==> src/rtl/rob_axi_pkg.sv <==
// Shared types and width helpers for the AXI R-beat response path.
package rob_axi_pkg;

    localparam int ID_W   = 4;
    localparam int DATA_W = 64;
    localparam int RESP_W = 2;

    typedef struct packed {
        logic [ID_W-1:0]   id;
        logic [DATA_W-1:0] data;
        logic [RESP_W-1:0] resp;
        logic              last;
    } r_entry_t;

    // Pointer width able to index entries 0..depth-1 (at least one bit).
    function automatic int ptr_w(input int depth);
        return (depth <= 2) ? 1 : $clog2(depth);
    endfunction

    // Counter width able to hold 0..depth inclusive.
    function automatic int cnt_w(input int depth);
        return $clog2(depth + 1);
    endfunction

endpackage

==> src/rtl/rob_sync_fifo.sv <==
// Generic show-ahead synchronous FIFO; head entry is read combinationally.
module rob_sync_fifo
    import rob_axi_pkg::*;
#(
    parameter int  WIDTH = 8,
    parameter int  DEPTH = 16,
    localparam int PTR_W = ptr_w(DEPTH),
    localparam int CNT_W = cnt_w(DEPTH)
) (
    input  logic             clk,
    input  logic             rst,
    input  logic             push,
    input  logic             pop,
    input  logic [WIDTH-1:0] wdata,
    output logic [WIDTH-1:0] rdata,
    output logic [CNT_W-1:0] count,
    output logic             full,
    output logic             empty
);

    logic [WIDTH-1:0] mem [DEPTH];
    logic [PTR_W-1:0] wr_ptr;
    logic [PTR_W-1:0] rd_ptr;
    logic             do_push;
    logic             do_pop;

    assign full    = (count == CNT_W'(DEPTH));
    assign empty   = (count == '0);
    assign do_push = push & ~full;
    assign do_pop  = pop & ~empty;
    assign rdata   = mem[rd_ptr];

    // Storage write; contents are intentionally not reset.
    always_ff @(posedge clk) begin
        if (do_push) begin
            mem[wr_ptr] <= wdata;
        end
    end

    // Pointers wrap explicitly so non-power-of-two depths work.
    always_ff @(posedge clk) begin
        if (rst) begin
            wr_ptr <= '0;
            rd_ptr <= '0;
            count  <= '0;
        end else begin
            if (do_push) begin
                wr_ptr <= (wr_ptr == PTR_W'(DEPTH - 1)) ? '0 : wr_ptr + PTR_W'(1);
            end
            if (do_pop) begin
                rd_ptr <= (rd_ptr == PTR_W'(DEPTH - 1)) ? '0 : rd_ptr + PTR_W'(1);
            end
            if (do_push & ~do_pop) begin
                count <= count + CNT_W'(1);
            end else if (do_pop & ~do_push) begin
                count <= count - CNT_W'(1);
            end
        end
    end

endmodule

==> src/rtl/r_resp_buffer_sf.sv <==
// Outgoing AXI R-beat buffer with burst tracking and optional store-and-forward.
module r_resp_buffer_sf
    import rob_axi_pkg::*;
#(
    parameter int  ID_WIDTH   = 4,
    parameter int  DATA_WIDTH = 64,
    parameter int  RESP_WIDTH = 2,
    parameter int  DEPTH      = 16,
    parameter int  STORE_FWD  = 0,
    parameter int  AF_THRESH  = DEPTH - 2,
    localparam int CNT_W      = cnt_w(DEPTH)
) (
    input  logic                  clk,
    input  logic                  rst,
    input  logic                  r_in_valid,
    output logic                  r_in_ready,
    input  logic [ID_WIDTH-1:0]   r_in_id,
    input  logic [DATA_WIDTH-1:0] r_in_data,
    input  logic [RESP_WIDTH-1:0] r_in_resp,
    input  logic                  r_in_last,
    output logic                  r_out_valid,
    input  logic                  r_out_ready,
    output logic [ID_WIDTH-1:0]   r_out_id,
    output logic [DATA_WIDTH-1:0] r_out_data,
    output logic [RESP_WIDTH-1:0] r_out_resp,
    output logic                  r_out_last,
    output logic [CNT_W-1:0]      count,
    output logic                  almost_full,
    output logic [CNT_W-1:0]      bursts,
    output logic                  cut_through
);

    typedef struct packed {
        logic [ID_WIDTH-1:0]   id;
        logic [DATA_WIDTH-1:0] data;
        logic [RESP_WIDTH-1:0] resp;
        logic                  last;
    } beat_t;

    localparam logic SF = (STORE_FWD != 0);

    beat_t in_beat;
    beat_t head;
    logic  full;
    logic  empty;
    logic  push;
    logic  pop;
    logic  last_push;
    logic  last_pop;
    logic  force_q;
    logic  force_set;
    logic  force_clr;

    assign in_beat = '{id: r_in_id, data: r_in_data, resp: r_in_resp, last: r_in_last};

    rob_sync_fifo #(
        .WIDTH ($bits(beat_t)),
        .DEPTH (DEPTH)
    ) u_fifo (
        .clk   (clk),
        .rst   (rst),
        .push  (push),
        .pop   (pop),
        .wdata (in_beat),
        .rdata (head),
        .count (count),
        .full  (full),
        .empty (empty)
    );

    assign r_in_ready  = ~full;
    assign push        = r_in_valid & r_in_ready;
    // In store-and-forward the head is hidden until some burst is complete,
    // unless an oversize burst has forced release.
    assign r_out_valid = ~empty & (~SF | (bursts != '0) | force_q);
    assign pop         = r_out_valid & r_out_ready;
    assign r_out_id    = head.id;
    assign r_out_data  = head.data;
    assign r_out_resp  = head.resp;
    assign r_out_last  = head.last;
    assign almost_full = (count >= CNT_W'(AF_THRESH));

    assign last_push = push & r_in_last;
    assign last_pop  = pop & r_out_last;
    // Full with no complete burst means the burst can never finish: deadlock escape.
    assign force_set = SF & full & (bursts == '0) & ~force_q;
    assign force_clr = force_q & ((last_pop & ~last_push & (bursts == CNT_W'(1)))
                                | (pop & ~push & (count == CNT_W'(1))));

    // Count of last beats currently held in the buffer.
    always_ff @(posedge clk) begin
        if (rst) begin
            bursts <= '0;
        end else if (last_push & ~last_pop) begin
            bursts <= bursts + CNT_W'(1);
        end else if (last_pop & ~last_push & (bursts != '0)) begin
            bursts <= bursts - CNT_W'(1);
        end
    end

    // Forced cut-through state and its one-cycle announcement pulse.
    always_ff @(posedge clk) begin
        if (rst) begin
            force_q     <= 1'b0;
            cut_through <= 1'b0;
        end else begin
            cut_through <= force_set;
            if (force_set) begin
                force_q <= 1'b1;
            end else if (force_clr) begin
                force_q <= 1'b0;
            end
        end
    end

endmodule
==> config.mk <==
export PLATFORM = ihp-sg13g2
export DESIGN_NAME = r_resp_buffer_sf
export DESIGN_NICKNAME = d
export VERILOG_FILES = /design/src/rtl/rob_axi_pkg.sv /design/src/rtl/rob_sync_fifo.sv /design/src/rtl/r_resp_buffer_sf.sv
export SDC_FILE = /design/constraint.sdc
export NUM_CORES = 1
export LEC_CHECK = 0
export ABC_AREA = 0
export BUFFER_PORTS_ARGS = -buffer_cell sg13g2_buf_2
export CORE_UTILIZATION = 50
export DETAILED_ROUTE_END_ITERATION = 10
export GPL_ROUTABILITY_DRIVEN = 0
export GPL_TIMING_DRIVEN = 1
export PLACE_DENSITY = 0.69
export SKIP_CTS_REPAIR_TIMING = 1
export SLEW_MARGIN = 10
export SYNTH_ARGS = -nofsm -noshare
export SYNTH_HDL_FRONTEND = slang
export SYNTH_HIERARCHICAL = 1
export SYNTH_SLANG_ARGS = --single-unit
==> constraint.sdc <==
create_clock -name clk -period 2.5 [get_ports clk]
set_input_delay 0 -clock clk [delete_from_list [all_inputs] [get_ports clk]]
set_output_delay 0 -clock clk [all_outputs]
set_load 0.03 [all_outputs]
==> PnR_summary.wiki, run 1 <==
{| class="wikitable"
! Metric !! Value
|-
| Highest attainable clock frequency || 439 MHz
|-
| Total negative setup slack || 0 ns
|-
| Horizontal die dimension || 479 µm
|-
| PD cells || 423 nW/µm²
|-
| Share of synthesized area occupied by flip-flops and latches || 57.5%
|-
| CTS H-tree lvls || 5
|-
| Count of endpoints failing hold in the final timing report || 0
|-
| Violated checks || max-fanout violations
|-
| Count of buffer and inverter cells on the critical path || 3
|-
| Start point of the worst min-delay path || rst
|-
| Worst slack on hold paths || 0.120 ns
|-
| Maximum ir drop on the vdd rail || 0.00700 V
|-
| Layout overhead on the synthesized area || 18.7%
|-
| Standard cell area after detailed placement || 106000 µm²
|-
| Synth cell types || 36
|-
| Total number of tap cells || 0
|-
| Worst flop-to-flop path startpoint || u_fifo/count[1]
|-
| Leakage || 5820 nW
|-
| Max incr delay on CP || 0.36 ns
|-
| Die Outline Area || 230000 µm²
|-
| Instance count of the mapped netlist || 3430
|-
| Number of remaining DRC errors || 0
|-
| Number of max-cap violations || 0
|-
| Clock tree skew after final layout || 0.00884 ns
|-
| Final antenna diode count || 0
|-
| Multi-input gate area || 35400 µm²
|-
| Starting density of the core || 50.3%
|-
| Remaining global-route overflow || 0
|-
| Register-to-register setup slack || 0.22 ns
|-
| Depth of the worst register-to-register path || 9
|-
| Relative max-transition margin || 80.1%
|-
| Path class of the lowest-slack min-delay path || in2reg
|-
| DRC violation total after the first TritonRoute iteration || 1149
|-
| Total vias in the final route || 30000
|-
| Startpoint type of the worst setup path || flop
|-
| Storage element area || 56700 µm²
|-
| Sinks on the clock net || 1158
|-
| Total global routing track utilization || 9.67%
|-
| Share of the clock period used by the worst path || 91.1%
|-
| Wire length of the first global-routing pass || 260000 µm
|-
| Largest driver fanout on the critical path || 8
|-
| Final min period || 2.28 ns
|-
| Number of port buffers || 158
|-
| Max-fanout violation count || 1
|-
| Largest net degree at the start of global routing || 17
|-
| # nets final || 5224
|-
| Synthesized flop and latch total || 1158
|-
| Post-Synthesis Cell Area || 98700 µm²
|-
| Ratio of routed vias to standard cells || 5.81
|-
| Slew of the pin with the lowest slew margin || 0.499 ns
|-
| End point of the worst hold path || u_fifo/count[2]
|-
| Insertion delay to the later sink of the worst-skew pair || 0.41 ns
|-
| Row Count || 117
|-
| Post-detail-place hpwl || 128000 µm
|-
| Share of cells above drive strength 1 || 10.2%
|-
| WL final || 174000 µm
|-
| Num CTS Buffers || 194
|-
| Fill cells || 9163
|-
| DRT Pass-1 Iters || 5
|-
| Crit path capture type || flop
|-
| TritonCTS clock tree || built
|-
| Kind of cell adding the most delay to the critical path || simple AND/OR/NAND/NOR gates
|-
| Run status || complete, but fails checks
|-
| Post-Synthesis Mean Instance Area || 28.8 µm²
|-
| Number of top-level pins || 160
|-
| Critical path data arrival time || 2.57 ns
|-
| WHS Path Cells || 3
|-
| Critical setup path kind || reg2reg
|-
| Final count of negative-setup-slack endpoints || 0
|-
| Number of pins with negative max-slew slack in the final report || 0
|-
| Core outline area || 196000 µm²
|-
| List of cells traversed by the critical path || or4_1, nor2_1, nor2b_1, inv_1, a21oi_1, nand2_1, buf_1, buf_2, mux2_1
|-
| Buffer depth of the longest clock path || 4
|-
| Root Buffer || sg13g2_buf_16
|-
| Total non-filler cell area in the finished layout || 117000 µm²
|-
| Die outline height || 479 µm
|-
| Synthesis Warnings || 4
|-
| Capture instance of the worst register-to-register path || u_fifo/mem[0][3]
|-
| Clock input transition at the sequential cells of the worst setup and hold paths || 0.02 ns
|-
| Detail Route Antenna Nets || 0
|-
| Cell at the slowest stage of the critical path || sg13g2_nand2_1
|-
| Wire per inst || 33.7 µm
|-
| Unrepaired setup endpoints after global routing || false
|-
| Vias in the first global route || 33300
|-
| Required arrival time at the worst endpoint || 2.79 ns
|-
| Number of antenna violations at the first check in global routing || 0
|}
## report_power, final
group | switching [mW] | total, mW | internal, mW
logic | 1.70 | 3.74 | 2.04
registers | 0.584 | 27.9 | 27.3
clock network | 5.79 | 17.9 | 12.2
## registers in the layout, summed over array words and instances, names as in the netlist, named ones only
register	cells
bursts	5
u_fifo/count	5
u_fifo/mem	1136
u_fifo/rd_ptr	4
u_fifo/wr_ptr	4
## how the worst max path moves through the flow
| stage | from | end | slack [ns] | cells after the start |
|---|---|---|---|---|
| final | u_fifo/count[1] | u_fifo/mem[0][3] | 0.22 | 9 |
| after detailed placement | u_fifo/count[1] | u_fifo/mem[0][3] | 0.23 | 9 |
| after global routing | flop | r_out_data[50] | 0.005 | 7 |
| after global placement | u_fifo/count[1] | u_fifo/mem[0][1] | 0.26 | 9 |
| after floorplan | flop | bursts[4] | 0.71 | 11 |
| after CTS | flop | r_out_data[51] | -0.09 | 7 |
## Yosys cell counts, drive strengths merged
cell | n | share of area [%]
dfrbpq | 1158 | 57
nand4 | 7 | 0.077
a21o | 2 | 0.026
nor4 | 8 | 0.15
o21ai | 35 | 0.32
mux2 | 1161 | 21
and2 | 3 | 0.028
a22oi | 133 | 1.5
nor3 | 8 | 0.12
mux4 | 264 | 10
nand3 | 29 | 0.27
tielo | 1 | 0.0074
nand2b | 26 | 0.24
inv | 12 | 0.068
nand3b | 16 | 0.21
or4 | 2 | 0.031
buf | 399 | 6.6
a221oi | 3 | 0.044
tiehi | 2 | 0.015
a21oi | 9 | 0.083
nor2b | 18 | 0.17
or2 | 12 | 0.11
nor2 | 18 | 0.13
nand2 | 94 | 0.69
xnor2 | 4 | 0.059
and3 | 2 | 0.026
or3 | 4 | 0.051
## logic make-up (layout without fill, tap and decap cells)
family	count (synthesis)	in the layout	synth area share, %
AO/OA/AOI/OAI	182	182	1.94
XOR/XNOR	4	4	0.0588
buffers and inverters	411	988	6.65
flip-flops	1158	1158	57.5
multiplexers	1425	1425	31.5
other	3	1159	0.0221
AND/OR/NAND/NOR	247	247	2.30
## worst reg2reg max path, stage delays in order, from the launching register on
cell and delay (ns):
sg13g2_dfrbpq_1 0.25, sg13g2_or4_1 0.19, sg13g2_nor2_1 0.07, sg13g2_nor2b_1 0.16, sg13g2_inv_1 0.08, sg13g2_a21oi_1 0.27, sg13g2_nand2_1 0.36, sg13g2_buf_1 0.33
sg13g2_buf_2 0.26, sg13g2_mux2_1 0.18
## layout by cell type (no fill, tap or decap), drive strengths merged
master and instances:
and2 3, buf 901, a21o 2, and3 2
mux4 264, nor3 8, or3 4, mux2 1161
or2 12, a22oi 133, nand2 94, or4 2
inv 13, nand2b 26, nand4 7, nor4 8
nand3b 16, nor2b 18, xnor2 4, nand3 29
a21oi 9, nor2 18, tielo 1, tiehi 1158
o21ai 35, dlygate4sd3 74, a221oi 3, dfrbpq 1158
## stage by stage
stage               utilization (%)  cells  worst slack [ns]  power (mW)
global placement               54.2   4879             0.262        31.7
floorplan                         -   4586             0.715        30.8
global route                   59.6   5163           0.00471        50.9
detailed placement             54.2   4879             0.233        31.8
CTS                            59.0   5089           -0.0865        49.7
finish                         59.6   5163             0.222        49.6
## area by class of cell
type                    count  area share (%)
tie cells                1159            7.18
clock inverters             1         0.00620
flip-flops and latches   1158            48.4
clock buffers             209            8.09
inverters                  12          0.0573
repair buffers            766            6.02
multi-input cells        1858            30.2
## routing by layer
metal,track usage (%),part of all wire [%],routed length [µm]
Metal2,22.6,53,92000
Metal3,16.5,46,80500
Metal4,0.0450,0.99,1720
Metal5,0,0.0023,4
Note: power is estimated with default switching activity, not from simulation.
==> inputs of run 2 (changes only) <==
--- a/config.mk
+++ b/config.mk
@@ -8,6 +8,7 @@
 export ABC_AREA = 0
 export BUFFER_PORTS_ARGS = -buffer_cell sg13g2_buf_2
 export CORE_UTILIZATION = 50
+export CTS_BUF_LIST = sg13g2_buf_8
 export DETAILED_ROUTE_END_ITERATION = 10
 export GPL_ROUTABILITY_DRIVEN = 0
 export GPL_TIMING_DRIVEN = 1
==> run 2 against run 1 <==
Effect of this change:
- the flow still finishes with violations (max-fanout violations)
- global-route usage is 0.070 points lower
- via count is 0.15% higher
- first-iteration DRC count is 4.4% higher
- utilization is 2.3 points lower
- setup slack better by 0.015 ns
- sequential power hardly changed
- clock skew is 0.0047 ns higher
- routed wire length is 0.67% lower
- clock power is 39% lower
- die area stayed put
- power is 14% lower
- critical path type is now reg2out
- highest routed layer is now Metal4
==> PnR_summary.wiki, run 2 (same netlist as run 1, synthesis figures left out) <==
{| class="wikitable"
! Metric !! Value
|-
| Run status || complete, but fails checks
|-
| Violated checks || max-fanout violations
|-
| PD cells || 377 nW/µm² (-11%)
|-
| Critical path data arrival time || 2.26 ns (-0.31 ns)
|-
| Commonest non-fill, non-tap cell in the layout || sg13g2_mux2_1
|-
| Number of top-level pins || 160 (unchanged)
|-
| CTS H-tree lvls || 5 (unchanged)
|-
| Die Outline Area || 230000 µm² (unchanged)
|-
| Detail Route Antenna Nets || 0 (unchanged)
|-
| Number of port buffers || 158 (unchanged)
|-
| Startpoint type of the worst setup path || flop
|-
| Path class of the lowest-slack min-delay path || in2reg
|-
| Critical setup path kind || reg2out
|-
| Total global routing track utilization || 9.60% (-0.070 points)
|-
| Count of endpoints failing hold in the final timing report || 0 (unchanged)
|-
| Ratio of routed vias to standard cells || 5.81 (about the same)
|-
| Required arrival time at the worst endpoint || 2.50 ns (-0.29 ns)
|-
| Sinks on the clock net || 1158 (unchanged)
|-
| Number of remaining DRC errors || 0 (unchanged)
|-
| List of cells traversed by the critical path || buf_2, buf_2, buf_1, buf_2, buf_2, mux2_1, or2_1, o21ai_1, o21ai_1, buf_2
|-
| Leakage || 5940 nW (+2.0%)
|-
| Layout overhead on the synthesized area || 14.2%
|-
| Vias in the first global route || 33200 (-0.52%)
|-
| Total number of tap cells || 0 (unchanged)
|-
| Total negative setup slack || 0 ns (unchanged)
|-
| Share of the clock period used by the worst path || 90.5% (-0.62 points)
|-
| TritonCTS clock tree || built
|-
| Insertion delay to the later sink of the worst-skew pair || 0.46 ns (+0.05 ns)
|-
| Num CTS Buffers || 195 (+0.52%)
|-
| Wire per inst || 33.5 µm (-0.78%)
|-
| Buffer depth of the longest clock path || 4 (unchanged)
|-
| Slew of the pin with the lowest slew margin || 0.505 ns (+0.00629 ns)
|-
| Root Buffer || sg13g2_buf_8
|-
| DRC violation total after the first TritonRoute iteration || 1199 (+4.4%)
|-
| Final min period || 2.26 ns (-0.0154 ns)
|-
| Unrepaired setup endpoints after global routing || true
|-
| Share of cells above drive strength 1 || 10.4% (+0.14 points)
|-
| Largest driver fanout on the critical path || 8 (unchanged)
|-
| Worst slack on hold paths || 0.0982 ns (-0.0222 ns)
|-
| Most frequent cells in the layout || 1161 x sg13g2_mux2_1, 1158 x sg13g2_tiehi, 1156 x sg13g2_dfrbpq_1
|-
| Number of antenna violations at the first check in global routing || 0 (unchanged)
|-
| Remaining global-route overflow || 0 (unchanged)
|-
| Register name with the most flops || u_fifo/mem
|-
| Top cell by count, worst path || sg13g2_buf_2
|-
| Top Registers || u_fifo/mem (1136), bursts (5), u_fifo/count (5)
|-
| Clock tree skew after final layout || 0.0136 ns (+0.00474 ns)
|-
| Largest register FFs || 1136 (unchanged)
|-
| Clock input transition at the sequential cells of the worst setup and hold paths || 0.03 ns (about the same)
|-
| Final antenna diode count || 0 (unchanged)
|-
| Row Count || 117 (unchanged)
|-
| Total vias in the final route || 30100 (+0.15%)
|-
| DRT Pass-1 Iters || 5 (unchanged)
|-
| Final count of negative-setup-slack endpoints || 0 (unchanged)
|-
| Max incr delay on CP || 0.31 ns (-0.05 ns)
|-
| Crit path capture type || output pin
|-
| Die outline height || 479 µm (unchanged)
|-
| Number of pins with negative max-slew slack in the final report || 0 (unchanged)
|-
| Cell at the slowest stage of the critical path || sg13g2_dfrbpq_1
|-
| Maximum ir drop on the vdd rail || 0.00624 V (-11%)
|-
| Count of buffer and inverter cells on the critical path || 6 (+3)
|-
| Post-detail-place hpwl || 128000 µm (unchanged)
|-
| Starting density of the core || 50.3% (unchanged)
|-
| Largest net degree at the start of global routing || 17 (unchanged)
|-
| Horizontal die dimension || 479 µm (unchanged)
|-
| Highest attainable clock frequency || 442 MHz (+0.68%)
|-
| Wire length of the first global-routing pass || 258000 µm (-0.72%)
|-
| Number of max-cap violations || 0 (unchanged)
|-
| # nets final || 5229 (+0.096%)
|-
| Core outline area || 196000 µm² (unchanged)
|-
| Relative max-transition margin || 79.9% (-0.25 points)
|-
| WL final || 173000 µm (-0.67%)
|-
| Kind of cell adding the most delay to the critical path || buffers and inverters
|-
| Max-fanout violation count || 1 (unchanged)
|}
## run 2: layout make-up
class	instances	area (µm²)
multi-input cells	1858	35400
inverters	12	67.1
clock inverters	3	32.7
tie cells	1159	8410
repair buffers	770	7120
clock buffers	209	4930
flip-flops and latches	1158	56700
fillers	9604	83700
## run 2: final timing paths
check	end	start	slack, ns	depth (start not counted)
worst max register to register	u_fifo/mem[0][3]	u_fifo/count[1]	0.24	9
worst min-delay path	u_fifo/mem[2][18]	r_in_data[15]	0.1	3
worst max-delay path	r_out_data[32]	flop	0.24	10
worst min register to register	u_fifo/mem[11][59]	u_fifo/mem[11][59]	0.32	1
## run 2: stage by stage
step / worst slack [ns] / util (%) / instances / instance area, µm² / total power, mW
after detailed placement: 0.233 / 54.2 / 4879 / 106000 / 31.8
after CTS: -0.131 / 56.7 / 5091 / 111000 / 42.6
after floorplan: 0.715 / - / 4586 / 107000 / 30.8
final: 0.237 / 57.4 / 5169 / 113000 / 42.5
after global placement: 0.262 / 54.2 / 4879 / 106000 / 31.7
after global routing: 0.00518 / 57.4 / 5169 / 113000 / 43.8
## run 2: per-layer routing
| metal | up-vias | wire (µm) | share of wire, % | track usage [%] |
|---|---|---|---|---|
| Metal1 | 16100 | - | - | - |
| Metal5 | - | 0 | 0 | 0 |
| Metal4 | 0 | 1140 | 0.66 | 0.00721 |
| Metal2 | 13700 | 91800 | 53 | 22.4 |
| Metal3 | 199 | 80100 | 46 | 16.4 |
## run 2: power by group
group	switching, mW	total (mW)	internal (mW)
logic	1.70	3.74	2.04
clock network	4.76	10.9	6.17
registers	0.585	27.8	27.3
## run 2: worst min-delay path, stage by stage
cell and delay [ns]:
sg13g2_dlygate4sd3_1 0.34, sg13g2_buf_2 0.07, sg13g2_mux2_1 0.08
==> inputs of run 3 (changes only) <==
--- a/config.mk
+++ b/config.mk
@@ -13,6 +13,7 @@
 export GPL_ROUTABILITY_DRIVEN = 0
 export GPL_TIMING_DRIVEN = 1
 export PLACE_DENSITY = 0.69
+export REMOVE_ABC_BUFFERS = 1
 export SKIP_CTS_REPAIR_TIMING = 1
 export SLEW_MARGIN = 10
 export SYNTH_ARGS = -nofsm -noshare
==> run 3 against run 2 <==
Effect of this change:
- final cell count is essentially flat
- global-route usage is 0.088 points higher
- critical endpoint is now u_fifo/mem[9][34]
- sequential power about the same
- the run still ends with max-fanout violations unresolved
- clock-buffer cell count unchanged
==> PnR_summary.wiki, run 3 (same netlist as run 1, synthesis figures left out) <==
{| class="wikitable"
! Metric !! Value
|-
| PD cells || 378 nW/µm² (about the same)
|-
| Total negative setup slack || 0 ns (unchanged)
|-
| Post-layout total power || 42.5 mW (about the same)
|-
| Root Buffer || sg13g2_buf_8
|-
| Core outline area || 196000 µm² (unchanged)
|-
| Layout overhead on the synthesized area || 14.0%
|-
| Post-Place Cells || 4880 (+0.020%)
|-
| Max incr delay on CP || 0.30 ns (about the same)
|-
| Crit path capture type || flop
|-
| Cell at the slowest stage of the critical path || sg13g2_or4_1
|-
| Metal4 usage in global routing || 0.0631% (+0.056 points)
|-
| Number of port buffers || 158 (unchanged)
|-
| Slew of the pin with the lowest slew margin || 0.546 ns (+0.0412 ns)
|-
| Num CTS Buffers || 194 (-0.51%)
|-
| Starting density of the core || 50.3% (unchanged)
|-
| Most frequent cells in the layout || 1161 x sg13g2_mux2_1, 1158 x sg13g2_tiehi, 1157 x sg13g2_dfrbpq_1
|-
| Vias in the first global route || 33500 (+1.1%)
|-
| Final count of negative-setup-slack endpoints || 0 (unchanged)
|-
| Clock input transition at the sequential cells of the worst setup and hold paths || 0.04 ns (about the same)
|-
| Number of max-cap violations || 0 (unchanged)
|-
| Count of non-filler cells in the finished layout || 5165 (-0.077%)
|-
| Final antenna diode count || 0 (unchanged)
|-
| Highest attainable clock frequency || 444 MHz (+0.35%)
|-
| Largest net degree at the start of global routing || 17 (unchanged)
|-
| Count of buffer and inverter cells on the critical path || 3 (-3)
|-
| Number of antenna violations at the first check in global routing || 1 (+1)
|-
| Share of the clock period used by the worst path || 90.2% (-0.31 points)
|-
| Final min period || 2.25 ns (-0.00786 ns)
|-
| Max-fanout violation count || 1 (unchanged)
|-
| Leakage || 5960 nW (+0.32%)
|-
| Top cell by count, worst path || sg13g2_buf_2
|-
| Post-detail-place hpwl || 128000 µm (about the same)
|-
| Metal3 routing resource usage after global routing || 17.0% (+0.64 points)
|-
| Number of pins with negative max-slew slack in the final report || 0 (unchanged)
|-
| Horizontal die dimension || 479 µm (unchanged)
|-
| Critical setup path kind || reg2reg
|-
| Total vias in the final route || 30300 (+0.83%)
|-
| Critical path data arrival time || 2.59 ns (+0.33 ns)
|-
| Wire per inst || 33.8 µm (+1.1%)
|-
| Fill cells || 9531 (-0.76%)
|-
| Detail Route Antenna Nets || 0 (unchanged)
|-
| Buffer depth of the longest clock path || 4 (unchanged)
|-
| List of cells traversed by the critical path || or4_1, nor2_1, nor2b_1, o21ai_1, buf_2, or4_2, buf_4, buf_2, mux2_1
|-
| Final core utilization || 57.3% (-0.078 points)
|-
| Sinks on the clock net || 1158 (unchanged)
|-
| Path class of the lowest-slack min-delay path || in2reg
|-
| Startpoint type of the worst setup path || flop
|-
| Total non-filler cell area in the finished layout || 113000 µm² (-0.13%)
|-
| Required arrival time at the worst endpoint || 2.84 ns (+0.34 ns)
|-
| Maximum ir drop on the vdd rail || 0.00696 V (+12%)
|-
| # nets final || 5225 (-0.076%)
|-
| WL final || 175000 µm (+1.0%)
|-
| Row Count || 117 (unchanged)
|-
| Metal2 demand-to-capacity share in global routing || 22.0% (-0.46 points)
|-
| Top Registers || u_fifo/mem (1136), bursts (5), u_fifo/count (5)
|-
| Number of remaining DRC errors || 0 (unchanged)
|-
| Global route hottest layer || Metal2
|-
| Total number of tap cells || 0 (unchanged)
|-
| Violated checks || max-fanout violations
|-
| Insertion delay to the later sink of the worst-skew pair || 0.47 ns (about the same)
|-
| Unrepaired setup endpoints after global routing || false
|-
| Standard cell area after detailed placement || 106000 µm² (-0.11%)
|-
| Total global routing track utilization || 9.68% (+0.088 points)
|-
| Relative max-transition margin || 78.2% (-1.6 points)
|-
| Ratio of routed vias to standard cells || 5.87 (+0.91%)
|-
| Die Outline Area || 230000 µm² (unchanged)
|-
| DRC violation total after the first TritonRoute iteration || 1178 (-1.8%)
|-
| Largest driver fanout on the critical path || 8 (unchanged)
|-
| Wire length of the first global-routing pass || 260000 µm (+0.80%)
|-
| Run status || complete, but fails checks
|-
| Clock tree skew after final layout || 0.0148 ns (+0.00124 ns)
|-
| CTS H-tree lvls || 5 (unchanged)
|-
| Remaining global-route overflow || 0 (unchanged)
|-
| Die outline height || 479 µm (unchanged)
|-
| TritonCTS clock tree || built
|-
| Count of endpoints failing hold in the final timing report || 0 (unchanged)
|-
| Register name with the most flops || u_fifo/mem
|-
| Share of cells above drive strength 1 || 9.82% (-0.55 points)
|-
| Kind of cell adding the most delay to the critical path || simple AND/OR/NAND/NOR gates
|-
| Largest register FFs || 1136 (unchanged)
|-
| DRT Pass-1 Iters || 4 (-1)
|-
| Commonest non-fill, non-tap cell in the layout || sg13g2_mux2_1
|-
| Number of top-level pins || 160 (unchanged)
|}
run 3: worst reg2reg max path, delay by kind of cell, from the launching register on:
family / cells / stage delay (ns)
flops: 1 / 0.24
mux: 1 / 0.20
simple gates: 4 / 0.85
buf+inv: 3 / 0.65
compound gates: 1 / 0.18
run 3: where the power goes:
group | internal [mW] | switching (mW) | total (mW)
Clock | 6.16 | 4.76 | 10.9
Sequential | 27.3 | 0.570 | 27.8
Combinational | 2.04 | 1.69 | 3.73
run 3: layout make-up:
cell class / instances / area [µm²] / share of cell area [%]
clock buffer: 209 / 4930 / 4.38
tie: 1159 / 8410 / 7.48
sequential: 1158 / 56700 / 50.4
clock inverter: 2 / 10.9 / 0.00968
multi-input combinational: 1858 / 35400 / 31.4
timing repair buffer: 767 / 6990 / 6.21
inverter: 12 / 67.1 / 0.0597
run 3: per-stage QoR:
stage | setup WS (ns) | hold WS (ns)
2_1_floorplan | -5.98 | 0.0527
3_3_place_gp | 0.351 | 0.196
3_5_place_dp | 0.258 | 0.196
4_1_cts | -0.0984 | -0.352
5_1_grt | 0.00493 | 0.00234
6_report | 0.245 | 0.0915
run 3: path summary, 6_finish.rpt:
kind | from | to | slack [ns] | cells after the start
worst max-delay path | u_fifo/count[1] | u_fifo/mem[9][34] | 0.25 | 9
worst min-delay path | r_in_data[6] | u_fifo/mem[10][9] | 0.09 | 3
worst max register to register | u_fifo/count[1] | u_fifo/mem[9][34] | 0.25 | 9
worst min register to register | u_fifo/mem[12][28] | u_fifo/mem[12][28] | 0.32 | 1
run 3: metal layers:
metal   vias up  routed length, µm
Metal4        4               1250
Metal1    16100                  -
Metal2    14000              90200
Metal5        -                 21
Metal3      186              83400
